File: config.mk
export PLATFORM = ihp-sg13g2
export DESIGN_NAME = alu_issue_arbiter
export DESIGN_NICKNAME = d
export VERILOG_FILES = /design/src/rtl/alu_arb_pkg.sv /design/src/rtl/rr_arb2.sv /design/src/rtl/alu_issue_arbiter.sv
export SDC_FILE = /design/constraint.sdc
export NUM_CORES = 1
export LEC_CHECK = 0
export BUFFER_PORTS_ARGS = -buffer_cell sg13g2_buf_2
export CAP_MARGIN = 20
export CORE_MARGIN = 18
export CORE_UTILIZATION = 36
export CTS_BUF_LIST = sg13g2_buf_16
export CTS_CLUSTER_DIAMETER = 200
export DETAILED_ROUTE_END_ITERATION = 8
export GPL_TIMING_DRIVEN = 0
export PLACE_DENSITY_LB_ADDON = 0.1
export SLEW_MARGIN = 20
export SYNTH_ARGS = -nofsm -noshare
export SYNTH_HDL_FRONTEND = slang
export SYNTH_SLANG_ARGS = --single-unit
File: constraint.sdc
create_clock -name clk -period 3.1 [get_ports clk]
set_input_delay 0.31 -clock clk [delete_from_list [all_inputs] [get_ports clk]]
set_output_delay 0.31 -clock clk [all_outputs]
set_load 0.02 [all_outputs]
File: src/rtl/alu_arb_pkg.sv
// Shared op encoding and sizing for the ALU issue arbiter.
// Consumers: rr_arb2 and alu_issue_arbiter (optional macro ALU_ARB_FIXED_PRIO_EN).
package alu_arb_pkg;

    localparam int NUM_REQ  = 2;
    localparam int OP_W     = 4;
    localparam int NUM_CTRL = 10;

    localparam logic [OP_W-1:0] OP_ADD  = 4'd0;
    localparam logic [OP_W-1:0] OP_SUB  = 4'd1;
    localparam logic [OP_W-1:0] OP_AND  = 4'd2;
    localparam logic [OP_W-1:0] OP_OR   = 4'd3;
    localparam logic [OP_W-1:0] OP_SLL  = 4'd4;
    localparam logic [OP_W-1:0] OP_SRA  = 4'd5;
    localparam logic [OP_W-1:0] OP_ADDI = 4'd6;
    localparam logic [OP_W-1:0] OP_LW   = 4'd7;
    localparam logic [OP_W-1:0] OP_SW   = 4'd8;
    localparam logic [OP_W-1:0] OP_BR   = 4'd9;

    // Every code at or above this value has no ALU control line.
    localparam logic [OP_W-1:0] OP_ILLEGAL_MIN = 4'd10;

    function automatic logic op_legal(input logic [OP_W-1:0] op);
        return op < OP_ILLEGAL_MIN;
    endfunction

endpackage

File: src/rtl/rr_arb2.sv
// Two-way grant logic with an accept-updated last_grant register.
// ALU_ARB_FIXED_PRIO_EN selects strict port-0 priority (last_grant unused).
module rr_arb2
    import alu_arb_pkg::*;
(
    input  logic               clk,
    input  logic               reset,
    input  logic [NUM_REQ-1:0] req,
    input  logic               accept,
    output logic [NUM_REQ-1:0] grant
);

`ifdef ALU_ARB_FIXED_PRIO_EN

    logic unused_arb;
    assign unused_arb = ^{clk, reset, accept};

    always_comb begin
        grant = '0;
        if (req[0]) begin
            grant = 2'b01;
        end else if (req[1]) begin
            grant = 2'b10;
        end
    end

`else

    logic last_grant_q;
    logic last_grant_d;

    // On a tie the port that did not win last time goes first.
    always_comb begin
        grant = '0;
        case (req)
            2'b01:   grant = 2'b01;
            2'b10:   grant = 2'b10;
            2'b11:   grant = last_grant_q ? 2'b01 : 2'b10;
            default: grant = '0;
        endcase
    end

    always_comb begin
        last_grant_d = last_grant_q;
        if (accept) begin
            last_grant_d = grant[1];
        end
    end

    always_ff @(posedge clk) begin
        if (reset) begin
            last_grant_q <= 1'b1;
        end else begin
            last_grant_q <= last_grant_d;
        end
    end

`endif

endmodule

File: src/rtl/alu_issue_arbiter.sv
// Shares one combinational ALU between two requesters: arbitrate, issue (S1), respond (S2).
// Build option ALU_ARB_FIXED_PRIO_EN gives port 0 strict priority.
module alu_issue_arbiter
    import alu_arb_pkg::*;
#(
    parameter int DATA_W = 32,
    parameter int OP_W   = alu_arb_pkg::OP_W,
    parameter int TAG_W  = 4
) (
    input  logic              clk,
    input  logic              reset,

    input  logic              req0_valid,
    output logic              req0_ready,
    input  logic [OP_W-1:0]   req0_op,
    input  logic [DATA_W-1:0] req0_a,
    input  logic [DATA_W-1:0] req0_b,
    input  logic [TAG_W-1:0]  req0_tag,

    input  logic              req1_valid,
    output logic              req1_ready,
    input  logic [OP_W-1:0]   req1_op,
    input  logic [DATA_W-1:0] req1_a,
    input  logic [DATA_W-1:0] req1_b,
    input  logic [TAG_W-1:0]  req1_tag,

    output logic [DATA_W-1:0] alu_a,
    output logic [DATA_W-1:0] alu_b,
    output logic              alu_add,
    output logic              alu_sub,
    output logic              alu_addi,
    output logic              alu_and,
    output logic              alu_or,
    output logic              alu_sll,
    output logic              alu_sra,
    output logic              alu_sw,
    output logic              alu_lw,
    output logic              alu_br,
    input  logic [DATA_W-1:0] alu_result,

    output logic              rsp_valid,
    input  logic              rsp_ready,
    output logic              rsp_id,
    output logic [TAG_W-1:0]  rsp_tag,
    output logic [DATA_W-1:0] rsp_data,
    output logic              rsp_err
);

    logic              s1_valid_q, s1_valid_d;
    logic [OP_W-1:0]   s1_op_q,    s1_op_d;
    logic              s1_id_q,    s1_id_d;
    logic [TAG_W-1:0]  s1_tag_q,   s1_tag_d;
    logic [DATA_W-1:0] s1_a_q,     s1_a_d;
    logic [DATA_W-1:0] s1_b_q,     s1_b_d;

    logic              rsp_valid_q, rsp_valid_d;
    logic              rsp_id_q,    rsp_id_d;
    logic [TAG_W-1:0]  rsp_tag_q,   rsp_tag_d;
    logic [DATA_W-1:0] rsp_data_q,  rsp_data_d;
    logic              rsp_err_q,   rsp_err_d;

    logic               s2_free;
    logic               s1_free;
    logic               s1_adv;
    logic [NUM_REQ-1:0] req_vld;
    logic [NUM_REQ-1:0] grant;
    logic               acc0;
    logic               acc1;
    logic               accept;

    assign s2_free = !rsp_valid_q || rsp_ready;
    assign s1_adv  = s1_valid_q && s2_free;
    assign s1_free = !s1_valid_q || s2_free;

    assign req_vld    = {req1_valid, req0_valid};
    assign req0_ready = grant[0] && s1_free;
    assign req1_ready = grant[1] && s1_free;
    assign acc0       = req0_valid && req0_ready;
    assign acc1       = req1_valid && req1_ready;
    assign accept     = acc0 || acc1;

    rr_arb2 u_arb (
        .clk    (clk),
        .reset  (reset),
        .req    (req_vld),
        .accept (accept),
        .grant  (grant)
    );

    // Issue stage: a new accept overrides the clear from advancing.
    always_comb begin
        s1_valid_d = s1_valid_q;
        s1_op_d    = s1_op_q;
        s1_id_d    = s1_id_q;
        s1_tag_d   = s1_tag_q;
        s1_a_d     = s1_a_q;
        s1_b_d     = s1_b_q;
        if (accept) begin
            s1_valid_d = 1'b1;
            s1_id_d    = acc1;
            s1_op_d    = acc1 ? req1_op  : req0_op;
            s1_tag_d   = acc1 ? req1_tag : req0_tag;
            s1_a_d     = acc1 ? req1_a   : req0_a;
            s1_b_d     = acc1 ? req1_b   : req0_b;
        end else if (s1_adv) begin
            s1_valid_d = 1'b0;
        end
    end

    // Illegal ops never sample the ALU: its output is stale when no control fires.
    always_comb begin
        rsp_valid_d = rsp_valid_q;
        rsp_id_d    = rsp_id_q;
        rsp_tag_d   = rsp_tag_q;
        rsp_data_d  = rsp_data_q;
        rsp_err_d   = rsp_err_q;
        if (s1_adv) begin
            rsp_valid_d = 1'b1;
            rsp_id_d    = s1_id_q;
            rsp_tag_d   = s1_tag_q;
            rsp_err_d   = !op_legal(s1_op_q);
            rsp_data_d  = op_legal(s1_op_q) ? alu_result : '0;
        end else if (rsp_ready) begin
            rsp_valid_d = 1'b0;
        end
    end

    always_ff @(posedge clk) begin
        if (reset) begin
            s1_valid_q  <= 1'b0;
            s1_op_q     <= '0;
            s1_id_q     <= 1'b0;
            s1_tag_q    <= '0;
            s1_a_q      <= '0;
            s1_b_q      <= '0;
            rsp_valid_q <= 1'b0;
            rsp_id_q    <= 1'b0;
            rsp_tag_q   <= '0;
            rsp_data_q  <= '0;
            rsp_err_q   <= 1'b0;
        end else begin
            s1_valid_q  <= s1_valid_d;
            s1_op_q     <= s1_op_d;
            s1_id_q     <= s1_id_d;
            s1_tag_q    <= s1_tag_d;
            s1_a_q      <= s1_a_d;
            s1_b_q      <= s1_b_d;
            rsp_valid_q <= rsp_valid_d;
            rsp_id_q    <= rsp_id_d;
            rsp_tag_q   <= rsp_tag_d;
            rsp_data_q  <= rsp_data_d;
            rsp_err_q   <= rsp_err_d;
        end
    end

    always_comb begin
        alu_add  = 1'b0;
        alu_sub  = 1'b0;
        alu_and  = 1'b0;
        alu_or   = 1'b0;
        alu_sll  = 1'b0;
        alu_sra  = 1'b0;
        alu_addi = 1'b0;
        alu_lw   = 1'b0;
        alu_sw   = 1'b0;
        alu_br   = 1'b0;
        if (s1_valid_q) begin
            case (s1_op_q)
                OP_ADD:  alu_add  = 1'b1;
                OP_SUB:  alu_sub  = 1'b1;
                OP_AND:  alu_and  = 1'b1;
                OP_OR:   alu_or   = 1'b1;
                OP_SLL:  alu_sll  = 1'b1;
                OP_SRA:  alu_sra  = 1'b1;
                OP_ADDI: alu_addi = 1'b1;
                OP_LW:   alu_lw   = 1'b1;
                OP_SW:   alu_sw   = 1'b1;
                OP_BR:   alu_br   = 1'b1;
                default: ;
            endcase
        end
    end

    assign alu_a     = s1_a_q;
    assign alu_b     = s1_b_q;
    assign rsp_valid = rsp_valid_q;
    assign rsp_id    = rsp_id_q;
    assign rsp_tag   = rsp_tag_q;
    assign rsp_data  = rsp_data_q;
    assign rsp_err   = rsp_err_q;

endmodule

File: ihp-sg13g2_excerpts/config.mk
# Some lines of ihp-sg13g2/config.mk
# A value set with ?= is a default, which the design's own settings replace.
export DONT_USE_CELLS += \
sg13g2_lgcp_1 \
sg13g2_sighold \
sg13g2_slgcp_1 \
sg13g2_dfrbp_2
export IO_PLACER_V ?= Metal2
export IO_PLACER_H ?= Metal3
export MIN_ROUTING_LAYER    ?= Metal2
export MAX_ROUTING_LAYER    ?= Metal5
File: ihp-sg13g2_excerpts/tech.lef
# Some lines of ihp-sg13g2/lef/sg13g2_tech.lef
LAYER Metal1
  TYPE ROUTING ;
  DIRECTION HORIZONTAL ;
  PITCH 0.42 ;
  WIDTH 0.16 ;
END Metal1
LAYER Metal2
  TYPE ROUTING ;
  DIRECTION VERTICAL ;
  PITCH 0.48 ;
  WIDTH 0.20 ;
END Metal2
LAYER Metal3
  TYPE ROUTING ;
  DIRECTION HORIZONTAL ;
  PITCH 0.42 ;
  WIDTH 0.20 ;
END Metal3
LAYER Metal4
  TYPE ROUTING ;
  DIRECTION VERTICAL ;
  PITCH 0.48 ;
  WIDTH 0.20 ;
END Metal4
LAYER Metal5
  TYPE ROUTING ;
  DIRECTION HORIZONTAL ;
  PITCH 0.42 ;
  WIDTH 0.20 ;
END Metal5
# Some lines of ihp-sg13g2/lef/sg13g2_stdcell.lef
SITE CoreSite
  CLASS CORE ;
  SIZE 0.48 BY 3.78 ;
END CoreSite
File: ihp-sg13g2_excerpts/setRC.tcl
# Some lines of ihp-sg13g2/setRC.tcl
# Resistance in kohm and capacitance in pF, per um of wire. Final timing uses extracted values instead.
set_layer_rc -layer Metal2 -resistance 2.53519E-03 -capacitance 1.69121E-04
set_layer_rc -layer Metal3 -resistance 1.54329E-03 -capacitance 1.82832E-04
set_layer_rc -layer Metal4 -resistance 6.31424E-04 -capacitance 1.66454E-04
set_layer_rc -layer Metal5 -resistance 6.84051E-04 -capacitance 8.57431E-05
set_wire_rc -signal -resistance 2.07259E-03 -capacitance 1.73072E-04
set_wire_rc -clock -resistance 2.48603E-03 -capacitance 1.44812E-04
File: ihp-sg13g2_excerpts/cells.lib
/* Parts of the Liberty data used for synthesis and timing (excerpt, values as in the source).
   Cells: for some kinds of gate, the type with the most total area after synthesis of the first
   run. Some cells of the worst setup path after layout of the first run are included. Delay tables
   are given for some arcs of that path. Everything else is left out. */
/* ihp-sg13g2/lib/sg13g2_stdcell_typ_1p20V_25C.lib */
library (sg13g2_stdcell_typ_1p20V_25C) {
  delay_model : table_lookup;
  capacitive_load_unit (1,pf);
  leakage_power_unit : "1pW";
  time_unit : "1ns";
  voltage_unit : "1V";
  input_threshold_pct_fall : 50;
  input_threshold_pct_rise : 50;
  nom_temperature : 25;
  nom_voltage : 1.2;
  output_threshold_pct_fall : 50;
  output_threshold_pct_rise : 50;
  slew_lower_threshold_pct_fall : 20;
  slew_lower_threshold_pct_rise : 20;
  slew_upper_threshold_pct_fall : 80;
  slew_upper_threshold_pct_rise : 80;
  operating_conditions (sg13g2_stdcell_typ_1p20V_25C) {
    process : 1;
    temperature : 25;
    voltage : 1.2;
  }
  lu_table_template (TIMING_DELAY_7x7ds1) {
    variable_1 : input_net_transition;
    variable_2 : total_output_net_capacitance;
  }
  cell (sg13g2_a221oi_1) {
    area : 14.5152;
    cell_leakage_power : 157.856;
    pin (Y) {
      direction : "output";
      function : "!((A1*A2)+(B1*B2)+C1)";
      max_capacitance : 0.3;
    }
    pin (A1) {
      direction : "input";
      capacitance : 0.00296655;
    }
    pin (A2) {
      direction : "input";
      capacitance : 0.00300247;
    }
    pin (B1) {
      direction : "input";
      capacitance : 0.00292453;
    }
    pin (B2) {
      direction : "input";
      capacitance : 0.00302059;
    }
    pin (C1) {
      direction : "input";
      capacitance : 0.0028559;
    }
  }
  cell (sg13g2_buf_4) {
    area : 14.5152;
    pin (X) {
      direction : "output";
      function : "A";
      max_capacitance : 1.2;
      timing () {
        related_pin : "A";
        timing_sense : positive_unate;
        timing_type : combinational;
        cell_rise (TIMING_DELAY_7x7ds1) {
          index_1 ("0.0186, 0.0966, 0.174, 0.3294, 0.6408, 1.263, 2.5074");
          index_2 ("0.001, 0.0936, 0.156, 0.2592, 0.432, 0.72, 1.2");
          values ( \
            "0.0708627, 0.146472, 0.190494, 0.262318, 0.382614, 0.582578, 0.915767", \
            "0.112562, 0.189354, 0.233147, 0.305124, 0.425221, 0.625319, 0.958699", \
            "0.142069, 0.221334, 0.264958, 0.336668, 0.456993, 0.657009, 0.989728", \
            "0.186016, 0.270647, 0.313167, 0.384914, 0.504516, 0.704125, 1.03711", \
            "0.250398, 0.343617, 0.387176, 0.458528, 0.576566, 0.774763, 1.10751", \
            "0.343592, 0.452729, 0.497676, 0.567669, 0.685707, 0.882699, 1.21466", \
            "0.476174, 0.609273, 0.659483, 0.731131, 0.84833, 1.04444, 1.3752" \
          );
        }
      }
    }
    pin (A) {
      direction : "input";
      capacitance : 0.00370215;
    }
  }
  cell (sg13g2_dfrbpq_1) {
    area : 48.9888;
    cell_leakage_power : 510.516;
    pin (Q) {
      direction : "output";
      function : "IQ";
      max_capacitance : 0.3;
      timing () {
        related_pin : "CLK";
        timing_sense : non_unate;
        timing_type : rising_edge;
        cell_rise (TIMING_DELAY_7x7ds1) {
          index_1 ("0.0186, 0.0966, 0.174, 0.3294, 0.6408, 1.263, 2.5074");
          index_2 ("0.001, 0.0234, 0.039, 0.0648, 0.108, 0.18, 0.3");
          values ( \
            "0.156312, 0.221556, 0.264872, 0.336742, 0.456284, 0.655461, 0.98727", \
            "0.193883, 0.259702, 0.303134, 0.374646, 0.494267, 0.693571, 1.02603", \
            "0.219552, 0.28525, 0.328671, 0.400172, 0.519756, 0.718981, 1.05283", \
            "0.258003, 0.323679, 0.367198, 0.438686, 0.558207, 0.75734, 1.0894", \
            "0.313349, 0.378983, 0.422406, 0.494019, 0.613563, 0.812697, 1.14462", \
            "0.389671, 0.455303, 0.498808, 0.570266, 0.689911, 0.889149, 1.22102", \
            "0.492522, 0.55849, 0.601935, 0.673454, 0.793027, 0.992345, 1.32417" \
          );
        }
      }
    }
    pin (CLK) {
      direction : "input";
      capacitance : 0.00276968;
    }
    pin (D) {
      direction : "input";
      capacitance : 0.00141962;
    }
    pin (RESET_B) {
      direction : "input";
      capacitance : 0.00508666;
    }
    ff (IQ,IQN) {
      clear : "RESET_B'";
      clocked_on : "CLK";
      next_state : "D";
    }
  }
  cell (sg13g2_nand2_2) {
    area : 10.8864;
    cell_leakage_power : 160.595;
    pin (Y) {
      direction : "output";
      function : "!(A*B)";
      max_capacitance : 0.6;
    }
    pin (A) {
      direction : "input";
      capacitance : 0.00559162;
    }
    pin (B) {
      direction : "input";
      capacitance : 0.00571313;
    }
  }
  cell (sg13g2_nand3_1) {
    area : 9.072;
    pin (Y) {
      direction : "output";
      function : "!(A*B*C)";
      max_capacitance : 0.3;
      timing () {
        related_pin : "B";
        timing_sense : negative_unate;
        timing_type : combinational;
        cell_rise (TIMING_DELAY_7x7ds1) {
          index_1 ("0.0186, 0.0966, 0.174, 0.3294, 0.6408, 1.263, 2.5074");
          index_2 ("0.001, 0.0234, 0.039, 0.0648, 0.108, 0.18, 0.3");
          values ( \
            "0.0295372, 0.0930953, 0.136422, 0.208544, 0.327595, 0.527243, 0.85908", \
            "0.057047, 0.136423, 0.18092, 0.252667, 0.372284, 0.571684, 0.903882", \
            "0.0721303, 0.171405, 0.220565, 0.294749, 0.414805, 0.614123, 0.946171", \
            "0.0919035, 0.226326, 0.287454, 0.373062, 0.500542, 0.702267, 1.03455", \
            "0.116275, 0.306293, 0.388494, 0.499949, 0.652717, 0.873069, 1.21365", \
            "0.142293, 0.409546, 0.527117, 0.676919, 0.880621, 1.15463, 1.53984", \
            "0.164137, 0.535143, 0.703779, 0.922972, 1.20536, 1.57533, 2.06682" \
          );
        }
      }
    }
    pin (A) {
      direction : "input";
      capacitance : 0.00287977;
    }
    pin (B) {
      direction : "input";
      capacitance : 0.00300949;
    }
    pin (C) {
      direction : "input";
      capacitance : 0.00297917;
    }
  }
}
# Use of the excerpt's cells after synthesis of the first run
# synth_cells_by_type
cell	n	total_area_um2
dfrbpq_1	114	5584.7
a221oi_1	72	1045.1
nand2_2	69	751.2
buf_4	11	159.7
nand3_1	1	9.1
other types (20)	313	3037.9
all cells	580	10587.6

# Slew, load and delay along the final worst setup path of the first run
# Extracted parasitics: loads include the wires, and delays are computed at the effective capacitance, not at the whole load.
# layout_launch
kind	reg-to-reg
launch_clock_arrival_ns	0.2918
# layout_path_arcs
cell	pins	edges	input_wire_delay_ns	in_slew_ns	fanout	output_load_pF	cell_delay_ns
dfrbpq_1	CLK->Q	rise->rise	0.0000	0.0193	1	0.0094	0.1811
buf_8	A->X	rise->rise	0.0001	0.0477	7	0.0343	0.0828
nand3b_1	B->Y	rise->fall	0.0008	0.0307	4	0.0264	0.2153
nand3_1	B->Y	fall->rise	0.0009	0.2360	1	0.0052	0.1010
buf_4	A->X	rise->rise	0.0000	0.0761	2	0.0304	0.1257
buf_16	A->X	rise->rise	0.0003	0.0472	3	0.0503	0.0790
buf_1	A->X	rise->rise	0.0007	0.0270	8	0.1198	0.3866
buf_16	A->X	rise->rise	0.0009	0.4880	3	0.0241	0.1837
buf_1	A->X	rise->rise	0.0002	0.0411	8	0.0735	0.2643
nand2_2	B->Y	rise->fall	0.0009	0.3025	1	0.0049	0.0981
a221oi_1	B1->Y	fall->rise	0.0000	0.0592	1	0.0020	0.1181
# layout_capture
arrival_time_ns	2.1323
required_time_ns	3.2398
slack_ns	1.1076

==> results of run 1 <==
[routing by layer]
layer   part of all wire [%]  global-route usage [%]  vias to the layer above
Metal1                     -                       -                     3035
Metal2                    51                    22.7                     2562
Metal3                    45                    15.4                       98
Metal4                   3.5                   0.507                        2
Metal5                 0.016                       0                        -
[final timing paths]
check	from	to	slack [ps]	depth (start not counted)
worst max-delay path	s1_valid_q	alu_b[6]	1110	10
worst min-delay path	req0_tag[0]	s1_tag_q[0]	190	3
worst min register to register	alu_b[21]	alu_b[21]	300	2
worst max register to register	s1_valid_q	alu_b[6]	1110	10
[state kept, by name (all words and copies together) (netlist names), 4 cells and up]
| signal | count |
|---|---|
| alu_b | 32 |
| rsp_tag | 4 |
| s1_op_q | 4 |
| alu_a | 32 |
| s1_tag_q | 4 |
| rsp_data | 32 |
[power by group]
group	total, mW	internal (mW)	switching [mW]
registers	2.17	2.13	0.0352
clock network	3.04	2.30	0.738
logic	0.582	0.263	0.320
[through the flow]
stage          cell area [um2]  hold WS, ps
6_report                 16700          191
5_1_grt                  16700          138
4_1_cts                  16700          172
3_5_place_dp             14400          292
3_3_place_gp             14100          285
2_1_floorplan            11400          273
[synth_stat cells]
library cell | instances | share of area [%]
nor2b_1 | 1 | 0.086
nor3_1 | 3 | 0.26
a22oi_1 | 32 | 3.3
buf_16 | 9 | 3.9
a21oi_2 | 14 | 1.9
buf_1 | 16 | 1.1
buf_4 | 11 | 1.5
nand2b_1 | 2 | 0.17
buf_8 | 9 | 2.0
nand3_1 | 1 | 0.086
and2_1 | 1 | 0.086
inv_1 | 75 | 3.9
nand3b_1 | 1 | 0.12
nand2_2 | 69 | 7.1
inv_4 | 1 | 0.10
nor2_1 | 42 | 2.9
dfrbpq_1 | 114 | 53
a221oi_1 | 72 | 9.9
and3_1 | 2 | 0.24
a21oi_1 | 65 | 5.6
tiehi | 1 | 0.069
and4_1 | 2 | 0.27
o21ai_1 | 4 | 0.34
nand2_1 | 20 | 1.4
buf_2 | 13 | 1.1
[placed cells by master, fill, tap and decap left out]
cell	synthesis	routed
a221oi_1	72	72
and3_1	2	2
buf_1	16	67
and4_1	2	2
and2_1	1	1
nand3b_1	1	1
a22oi_1	32	32
buf_8	9	9
nand2_1	20	20
buf_4	11	11
tiehi	1	114
nand2b_1	2	2
a21oi_1	65	65
nor2_1	42	42
dfrbpq_1	114	114
o21ai_1	4	4
nand3_1	1	1
nor2b_1	1	1
inv_4	1	1
nor3_1	3	3
inv_1	75	89
buf_2	13	307
a21oi_2	14	14
buf_16	9	58
nand2_2	69	69
[worst min-delay path, cell delays in order]
cell and delay (ps):
buf_2 60, nand2_2 30, a221oi_1 50
[cell type report]
cell class / count / area share, %
Sequential cell: 114 / 33.4
Multi-Input combinational cell: 331 / 21.3
Timing Repair Buffer: 345 / 18.1
Clock buffer: 49 / 13.3
Buffer: 58 / 6.06
Tie cell: 114 / 4.94
Inverter: 76 / 2.50
Clock inverter: 14 / 0.455
[logic make-up (layout without fill, tap and decap cells)]
| logic type | after synthesis | after routing | share of synthesized area (%) |
|---|---|---|---|
| AOI/OAI and AO/OA | 187 | 187 | 21.0 |
| and+or+nand+nor | 144 | 144 | 12.7 |
| DFF | 114 | 114 | 52.7 |
| other | 1 | 114 | 0.0685 |
| buffers and inverters | 134 | 542 | 13.5 |
==> results.json, run 1 <==
{
  "area_growth_pct": 58.1,
  "worstMarginPinSlew_ps": 488,
  "syn_area_mm2": 0.0106,
  "antenna_found_initial": 0,
  "violations": "max-fanout violations",
  "fmax_ghz": 0.502,
  "fin_nets": 1270,
  "path_class": "register to register",
  "diodes": 0,
  "clk_path_buf_depth": 3,
  "worst-path-buf-inv": 6,
  "ant_nets": 0,
  "finalSetupViolations": 0,
  "num_vias": 5697,
  "fillers": 1626,
  "yosysWarnings": 1,
  "cts_tree": "built",
  "postCtsHoldBufs": 0,
  "root_buffer": "buf_16",
  "die_y_um": 208,
  "cp-start-kind": "register",
  "worst_ir_drop_vdd_mv": 6.00,
  "finalHoldViolations": 0,
  "slowest_delay_ps": 390,
  "clock-sinks": 114,
  "core_mm2": 0.0291,
  "fin_setup_tns_ps": 0,
  "drtIter0Drc": 266,
  "slew_headroom_pct": 80.5,
  "grt_setup_unrepaired": "no",
  "dieArea_mm2": 0.0431,
  "multi_input_area_mm2": 0.00356,
  "slowest_stage": "buf_1",
  "outcome": "finished with violations",
  "drv_fanout": 1,
  "numCtsBuffers": 49,
  "path_cells": "buf_8 > nand3b_1 > nand3_1 > buf_4 > buf_16 > buf_1 > buf_16 > buf_1 > nand2_2 > a221oi_1",
  "grt_start_max_net_pins": 17,
  "taps": 0,
  "wl_metal4_mm": 1.10,
  "initial_utilization_pct": 36.4,
  "dp_hpwl_mm": 25.1,
  "synth-seq-cells": 114,
  "wl_metal2_mm": 16.0,
  "h-tree-depth": 5,
  "cp_max_fo": 8,
  "clkTransAtPathRegs_ps": 20,
  "cpLargestDelayFamily": "buffers and inverters",
  "worstPathArrival_ps": 2130,
  "grt_pass1_wl_mm": 44.5,
  "grtUsageTotal_pct": 9.45,
  "drv_slew": 0,
  "wl_mm": 31.1,
  "utilization_pct": 57.6,
  "drc": 0,
  "drive_above_1_share_pct": 42.6,
  "io_buffer_count": 294,
  "netlist_instances": 580,
  "power_mw": 5.79,
  "period_minus_slack_ps": 1990,
  "ctsResizeCount": 0,
  "cp.required_ps": 3240,
  "synth.distinct_cells": 25,
  "wl_metal3_mm": 14.1,
  "seq_area_frac_synth_pct": 52.7,
  "cp-end-kind": "register",
  "stdcell_count": 1101,
  "routabilityCongestion": 0.586,
  "hp-class": "primary input to register",
  "setup_slack_ps": 1110,
  "ios": 296,
  "wl_per_cell_um": 28.3,
  "synth.avg_cell_area_um2": 18.3,
  "post-place-cells": 1037,
  "regArea_mm2": 0.00558,
  "power_density_mw_per_mm2": 345,
  "overflow": 0,
  "pre_cts_slack_ps": 939,
  "dr.pass1.iters": 4,
  "grt_pass1_vias": 6153,
  "vias_per_cell": 5.17,
  "min_period_over_period_pct": 64.3,
  "p_leak_nw": 905,
  "die_w_um": 208,
  "cap_violations": 0,
  "clk_latency_ps": 290,
  "skew_ps": 19.7,
  "rows": 45,
  "cts_setup_buffers": 0
}
(Power assumes the default switching activity.)
==> inputs of run 2 (changes only) <==
--- a/config.mk
+++ b/config.mk
@@ -5,6 +5,7 @@
 export SDC_FILE = /design/constraint.sdc
 export NUM_CORES = 1
 export LEC_CHECK = 0
+export ABC_AREA = 1
 export BUFFER_PORTS_ARGS = -buffer_cell sg13g2_buf_2
 export CAP_MARGIN = 20
 export CORE_MARGIN = 18
==> constraint.sdc (replaced) <==
create_clock -name clk -period 1.6 [get_ports clk]
set_input_delay 0.16 -clock clk [delete_from_list [all_inputs] [get_ports clk]]
set_output_delay 0.16 -clock clk [all_outputs]
set_load 0.02 [all_outputs]
==> results.json, run 2 <==
{
  "outcome": "finished with violations",
  "violations": "max-fanout violations",
  "post-place-cells": 1335,
  "skew_ps": 8.25,
  "netlist_instances": 868,
  "die_w_um": 217,
  "p_leak_nw": 994,
  "grt_start_max_net_pins": 17,
  "worstPathArrival_ps": 1290,
  "ios": 296,
  "dr.pass1.iters": 4,
  "numCtsBuffers": 49,
  "wl_mm": 34.0,
  "synth-seq-cells": 114,
  "grtUsageTotal_pct": 9.53,
  "diodes": 0,
  "synth_top_cell_by_area": "dfrbpq_1",
  "clkTransAtPathRegs_ps": 20,
  "whs_ps": 63.8,
  "drive_above_1_share_pct": 28.7,
  "pre_cts_slack_ps": -370,
  "cap_violations": 0,
  "multi_input_area_mm2": 0.00488,
  "clock-sinks": 114,
  "cp.required_ps": 1440,
  "drc": 0,
  "io_buffer_count": 294,
  "synth.distinct_cells": 19,
  "cp-end-kind": "output pin",
  "synthFlopType": "dfrbpq_1",
  "hp-class": "primary input to register",
  "finalHoldViolations": 0,
  "yosysWarnings": 1,
  "netlist.area_leader.share_pct": 47.5,
  "rows": 47,
  "dp_hpwl_mm": 27.7,
  "clk_path_buf_depth": 3,
  "wl_per_cell_um": 24.2,
  "grt_setup_unrepaired": "no",
  "clk_latency_ps": 290,
  "grt_pass1_wl_mm": 50.3,
  "synth_common_cells": "nand2_1, dfrbpq_1, nor2_1, inv_1, nand3_1",
  "cts_tree": "built",
  "core_mm2": 0.0320,
  "antenna_found_initial": 0,
  "drv_slew": 0,
  "yosys-top-cells-area": "dfrbpq_1, nand2_1, nor2_1",
  "root_buffer": "buf_16",
  "setup_slack_ps": 153,
  "path_class": "register to output pin",
  "slew_headroom_pct": 90.6,
  "taps": 0,
  "syn_area_mm2": 0.0118,
  "seq_area_frac_synth_pct": 47.5,
  "final_cell_mix": "buf_2, nand2_1, tiehi, dfrbpq_1, nor2_1",
  "layout_commonest_cell": "buf_2",
  "die_y_um": 217,
  "period_minus_slack_ps": 1450,
  "num_vias": 6737,
  "power_density_mw_per_mm2": 637,
  "dieArea_mm2": 0.0469,
  "cp_max_fo": 8,
  "grt_pass1_vias": 7056,
  "fillers": 1877,
  "worst_ir_drop_vdd_mv": 27.0,
  "drtIter0Drc": 324,
  "drv_fanout": 1,
  "initial_utilization_pct": 36.7,
  "worstMarginPinSlew_ps": 235,
  "area_growth_pct": 53.7,
  "stdcell_count": 1402,
  "regArea_mm2": 0.00559,
  "fin_nets": 1571,
  "synth.avg_cell_area_um2": 13.5,
  "ant_nets": 0,
  "utilization_pct": 56.5,
  "yosysMostFrequentCell": "nand2_1",
  "fmax_ghz": 0.691,
  "overflow": 0,
  "cp-start-kind": "register",
  "power_mw": 11.5,
  "h-tree-depth": 5,
  "routabilityCongestion": 0.579,
  "min_period_over_period_pct": 90.4,
  "finalSetupViolations": 0,
  "vias_per_cell": 4.81
}
run 2: cell count changes in the layout (fill, tap and decap cells not counted), sizes merged, moves of 2 or more:
cell / before / now
a21oi: 79 / 10
a221oi: 72 / 0
and3: 2 / 0
and4: 2 / 0
buf: 452 / 466
inv: 90 / 97
nand2: 89 / 295
nand2b: 2 / 0
nand3: 1 / 78
nor2: 42 / 106
nor2b: 1 / 72
nor3: 3 / 11
o21ai: 4 / 6
run 2: layer usage:
metal	part of all wire [%]	up-vias	track usage (%)	routed length, um
Metal4	1.8	0	0.214	606
Metal1	-	3718	-	-
Metal2	52	2953	22.8	17700
Metal3	46	66	15.9	15600
Metal5	0	-	0	0
run 2: what timing repair did:
item / 4_1_cts / 5_1_grt
endpoints found under the hold margin: 1 / 0
hold buffers: 1 / 0
setup endpoints to repair: 75 / 36
gates resized for setup: 8 / 3
gates cloned: 0 / 0
setup buffers: 1 / 2
pin swaps: 1 / 1
run 2: worst paths after layout:
check            startpoint      endpoint  slack (ps)  cells after the start
max               rsp_valid    req0_ready         150                      9
min          alu_result[25]  rsp_data[25]          60                      3
max reg2reg      s1_valid_q     alu_b[22]         170                     11
min reg2reg          rsp_id        rsp_id         280                      2
run 2: area by class of cell:
cell class,count,share of cell area [%]
Sequential cell,114,30.9
Multi-Input combinational cell,610,27.0
Timing Repair Buffer,358,17.6
Clock buffer,49,12.3
Tie cell,114,4.58
Buffer,60,4.55
Inverter,83,2.54
Clock inverter,14,0.422
run 2: power breakdown:
| part | total (mW) | internal [mW] | switching (mW) |
|---|---|---|---|
| Sequential | 4.24 | 4.17 | 0.0720 |
| Combinational | 1.36 | 0.591 | 0.766 |
| Clock | 5.90 | 4.45 | 1.44 |
run 2: logic make-up (layout without fill, tap and decap cells):
group | after synthesis | after routing | share of synthesized area, %
simple gates | 562 | 562 | 37.3
flops | 114 | 114 | 47.5
compound gates | 48 | 48 | 4.19
other cells | 1 | 114 | 0.0618
buf+inv | 143 | 564 | 10.9
run 2: through the flow:
stage	area [um2]	setup TNS, ps
global placement	15200	0
detailed placement	15700	-19830
floorplan	12600	0
finish	18100	0
global route	18100	0
CTS	18000	0
run 2: critical path, cell delays in order, from the launching register on:
cell and delay (ps):
dfrbpq_1 190, nand3_1 90, buf_4 100, nand2_2 60
buf_4 120, buf_8 90, buf_4 90, buf_4 110
inv_1 40, buf_2 100
==> inputs of run 3 (changes only) <==
--- a/config.mk
+++ b/config.mk
@@ -9,7 +9,7 @@
 export BUFFER_PORTS_ARGS = -buffer_cell sg13g2_buf_2
 export CAP_MARGIN = 20
 export CORE_MARGIN = 18
-export CORE_UTILIZATION = 36
+export CORE_UTILIZATION = 45
 export CTS_BUF_LIST = sg13g2_buf_16
 export CTS_CLUSTER_DIAMETER = 200
 export DETAILED_ROUTE_END_ITERATION = 8
==> results.json, run 3 (synthesis gave the netlist of run 2 again) <==
{
  "outcome": "finished with violations",
  "violations": "max-fanout violations",
  "core_mm2": 0.0256,
  "finalSetupViolations": 0,
  "r2r_setup_slack_ps": 130,
  "rows": 42,
  "drv_slew": 0,
  "clk_path_buf_depth": 3,
  "dieArea_mm2": 0.0390,
  "clk_latency_ps": 290,
  "dr.pass1.iters": 4,
  "ant_nets": 0,
  "grt_setup_unrepaired": "no",
  "seqPwrFrac_pct": 37.0,
  "cp-end-kind": "output pin",
  "drv_fanout": 1,
  "reg2reg_depth": 11,
  "r2r_end": "alu_b[15]",
  "fin_nets": 1569,
  "initial_utilization_pct": 45.9,
  "num_vias": 6754,
  "cts_tree": "built",
  "period_minus_slack_ps": 1500,
  "swShare_pct": 19.8,
  "clock-sinks": 114,
  "overflow": 0,
  "wl_per_cell_um": 23.4,
  "dp_hpwl_mm": 26.1,
  "grt_pass1_wl_mm": 48.9,
  "clkTransAtPathRegs_ps": 20,
  "min_period_over_period_pct": 93.6,
  "h-tree-depth": 5,
  "worstMarginPinSlew_ps": 223,
  "die_y_um": 198,
  "fmax_ghz": 0.667,
  "area_growth_pct": 53.6,
  "diodes": 0,
  "p_comb_share_pct": 11.8,
  "vias_per_cell": 4.82,
  "drive_above_1_share_pct": 28.9,
  "p_leak_nw": 610,
  "skew_ps": 8.11,
  "cap_violations": 0,
  "die_w_um": 198,
  "taps": 0,
  "stdcell_count": 1400,
  "cp.required_ps": 1440,
  "finalHoldViolations": 0,
  "final_cell_mix": "buf_2, nand2_1, tiehi, dfrbpq_1, nor2_1",
  "holdPathEnd": "rsp_data[1]",
  "ios": 296,
  "antenna_found_initial": 0,
  "hp-class": "primary input to register",
  "grt_pass1_vias": 7093,
  "worstPathArrival_ps": 1340,
  "cp_max_fo": 8,
  "io_buffer_count": 294,
  "p_sw_mw": 2.27,
  "root_buffer": "buf_16",
  "power_frac_clock_pct": 51.2,
  "slew_headroom_pct": 91.1,
  "worst_ir_drop_vdd_mv": 11.7,
  "numCtsBuffers": 49,
  "grt_start_max_net_pins": 17,
  "post-place-cells": 1335,
  "cp-start-kind": "register",
  "hold_depth": 3,
  "path_class": "register to output pin",
  "wl_mm": 32.7,
  "drc": 0,
  "hold_path.startpoint": "alu_result[1]",
  "routabilityCongestion": 0.581,
  "layout_commonest_cell": "buf_2",
  "worstReg2RegStart": "s1_valid_q",
  "drtIter0Drc": 241,
  "power_density_mw_per_mm2": 636,
  "grtUsageTotal_pct": 11.1,
  "intPower_mw": 9.21,
  "fin_setup_tns_ps": 0
}
-- run 3: worst max path at each step --
stage               startpoint           to  slack, ps  cells past startpoint
detailed placement  s1_valid_q    alu_b[15]       -240                     10
CTS                 s1_valid_q   req0_ready         30                      9
global route        s1_valid_q  s1_tag_q[0]          7                     11
global placement    s1_valid_q    alu_b[17]        410                      7
finish              s1_valid_q   req0_ready        100                      9
floorplan            rsp_valid     alu_b[1]        600                      7
-- run 3: routing by layer --
| layer | vias to the layer above | part of all wire (%) | GRT usage (%) | wire (um) |
|---|---|---|---|---|
| Metal5 | - | 0 | 0 | 0 |
| Metal4 | 0 | 2.0 | 0.0796 | 643 |
| Metal3 | 76 | 44 | 18.0 | 14500 |
| Metal2 | 2958 | 54 | 27.5 | 17600 |
| Metal1 | 3720 | - | - | - |
-- run 3: final cells by class --
| cell class | count | area, um2 |
|---|---|---|
| inverters | 83 | 459 |
| flip-flops and latches | 114 | 5590 |
| tie cells | 114 | 827 |
| repair buffers | 356 | 3180 |
| plain buffers | 60 | 822 |
| clock inverters | 14 | 76.2 |
| multi-input cells | 610 | 4880 |
| fillers | 1297 | 7550 |
| clock buffers | 49 | 2220 |
-- run 3: worst max-delay path, stage by stage (launching register included) --
cell,delay [ps]
dfrbpq_2,220
nand3_1,110
buf_4,110
nand2_2,70
buf_4,120
buf_8,90
buf_4,90
buf_4,110
inv_1,40
buf_2,100
-- run 3: repair_timing --
item                       4_1_cts  5_1_grt
hold buffers                     1        0
setup endpoints to repair       62       44
setup buffers                    1        0
resized for setup                8        7
pin swaps                        1        0
hold endpoints to repair         1        0
-- run 3: power groups by stage --
stage | combinational (mW) | clock [mW] | sequential (mW)
finish | 1.35 | 5.88 | 4.25
global route | 1.51 | 6.07 | 4.26
CTS | 1.36 | 5.92 | 4.25
detailed placement | 1.34 | 0 | 4.27
global placement | 1.27 | 0 | 4.26
floorplan | 0.651 | 0 | 4.38
-- run 3: per-stage QoR --
step	area, um2	utilization (%)	total power [mW]	setup WS, ps	hold slack, ps
after global routing	18100	70.5	11.8	6.68	37.4
after floorplan	12600	-	5.03	598	270
after detailed placement	15700	61.2	5.61	-245	286
after global placement	15200	59.5	5.53	409	277
final	18100	70.5	11.5	102	63.9
after CTS	18000	70.4	11.5	32.2	36.3
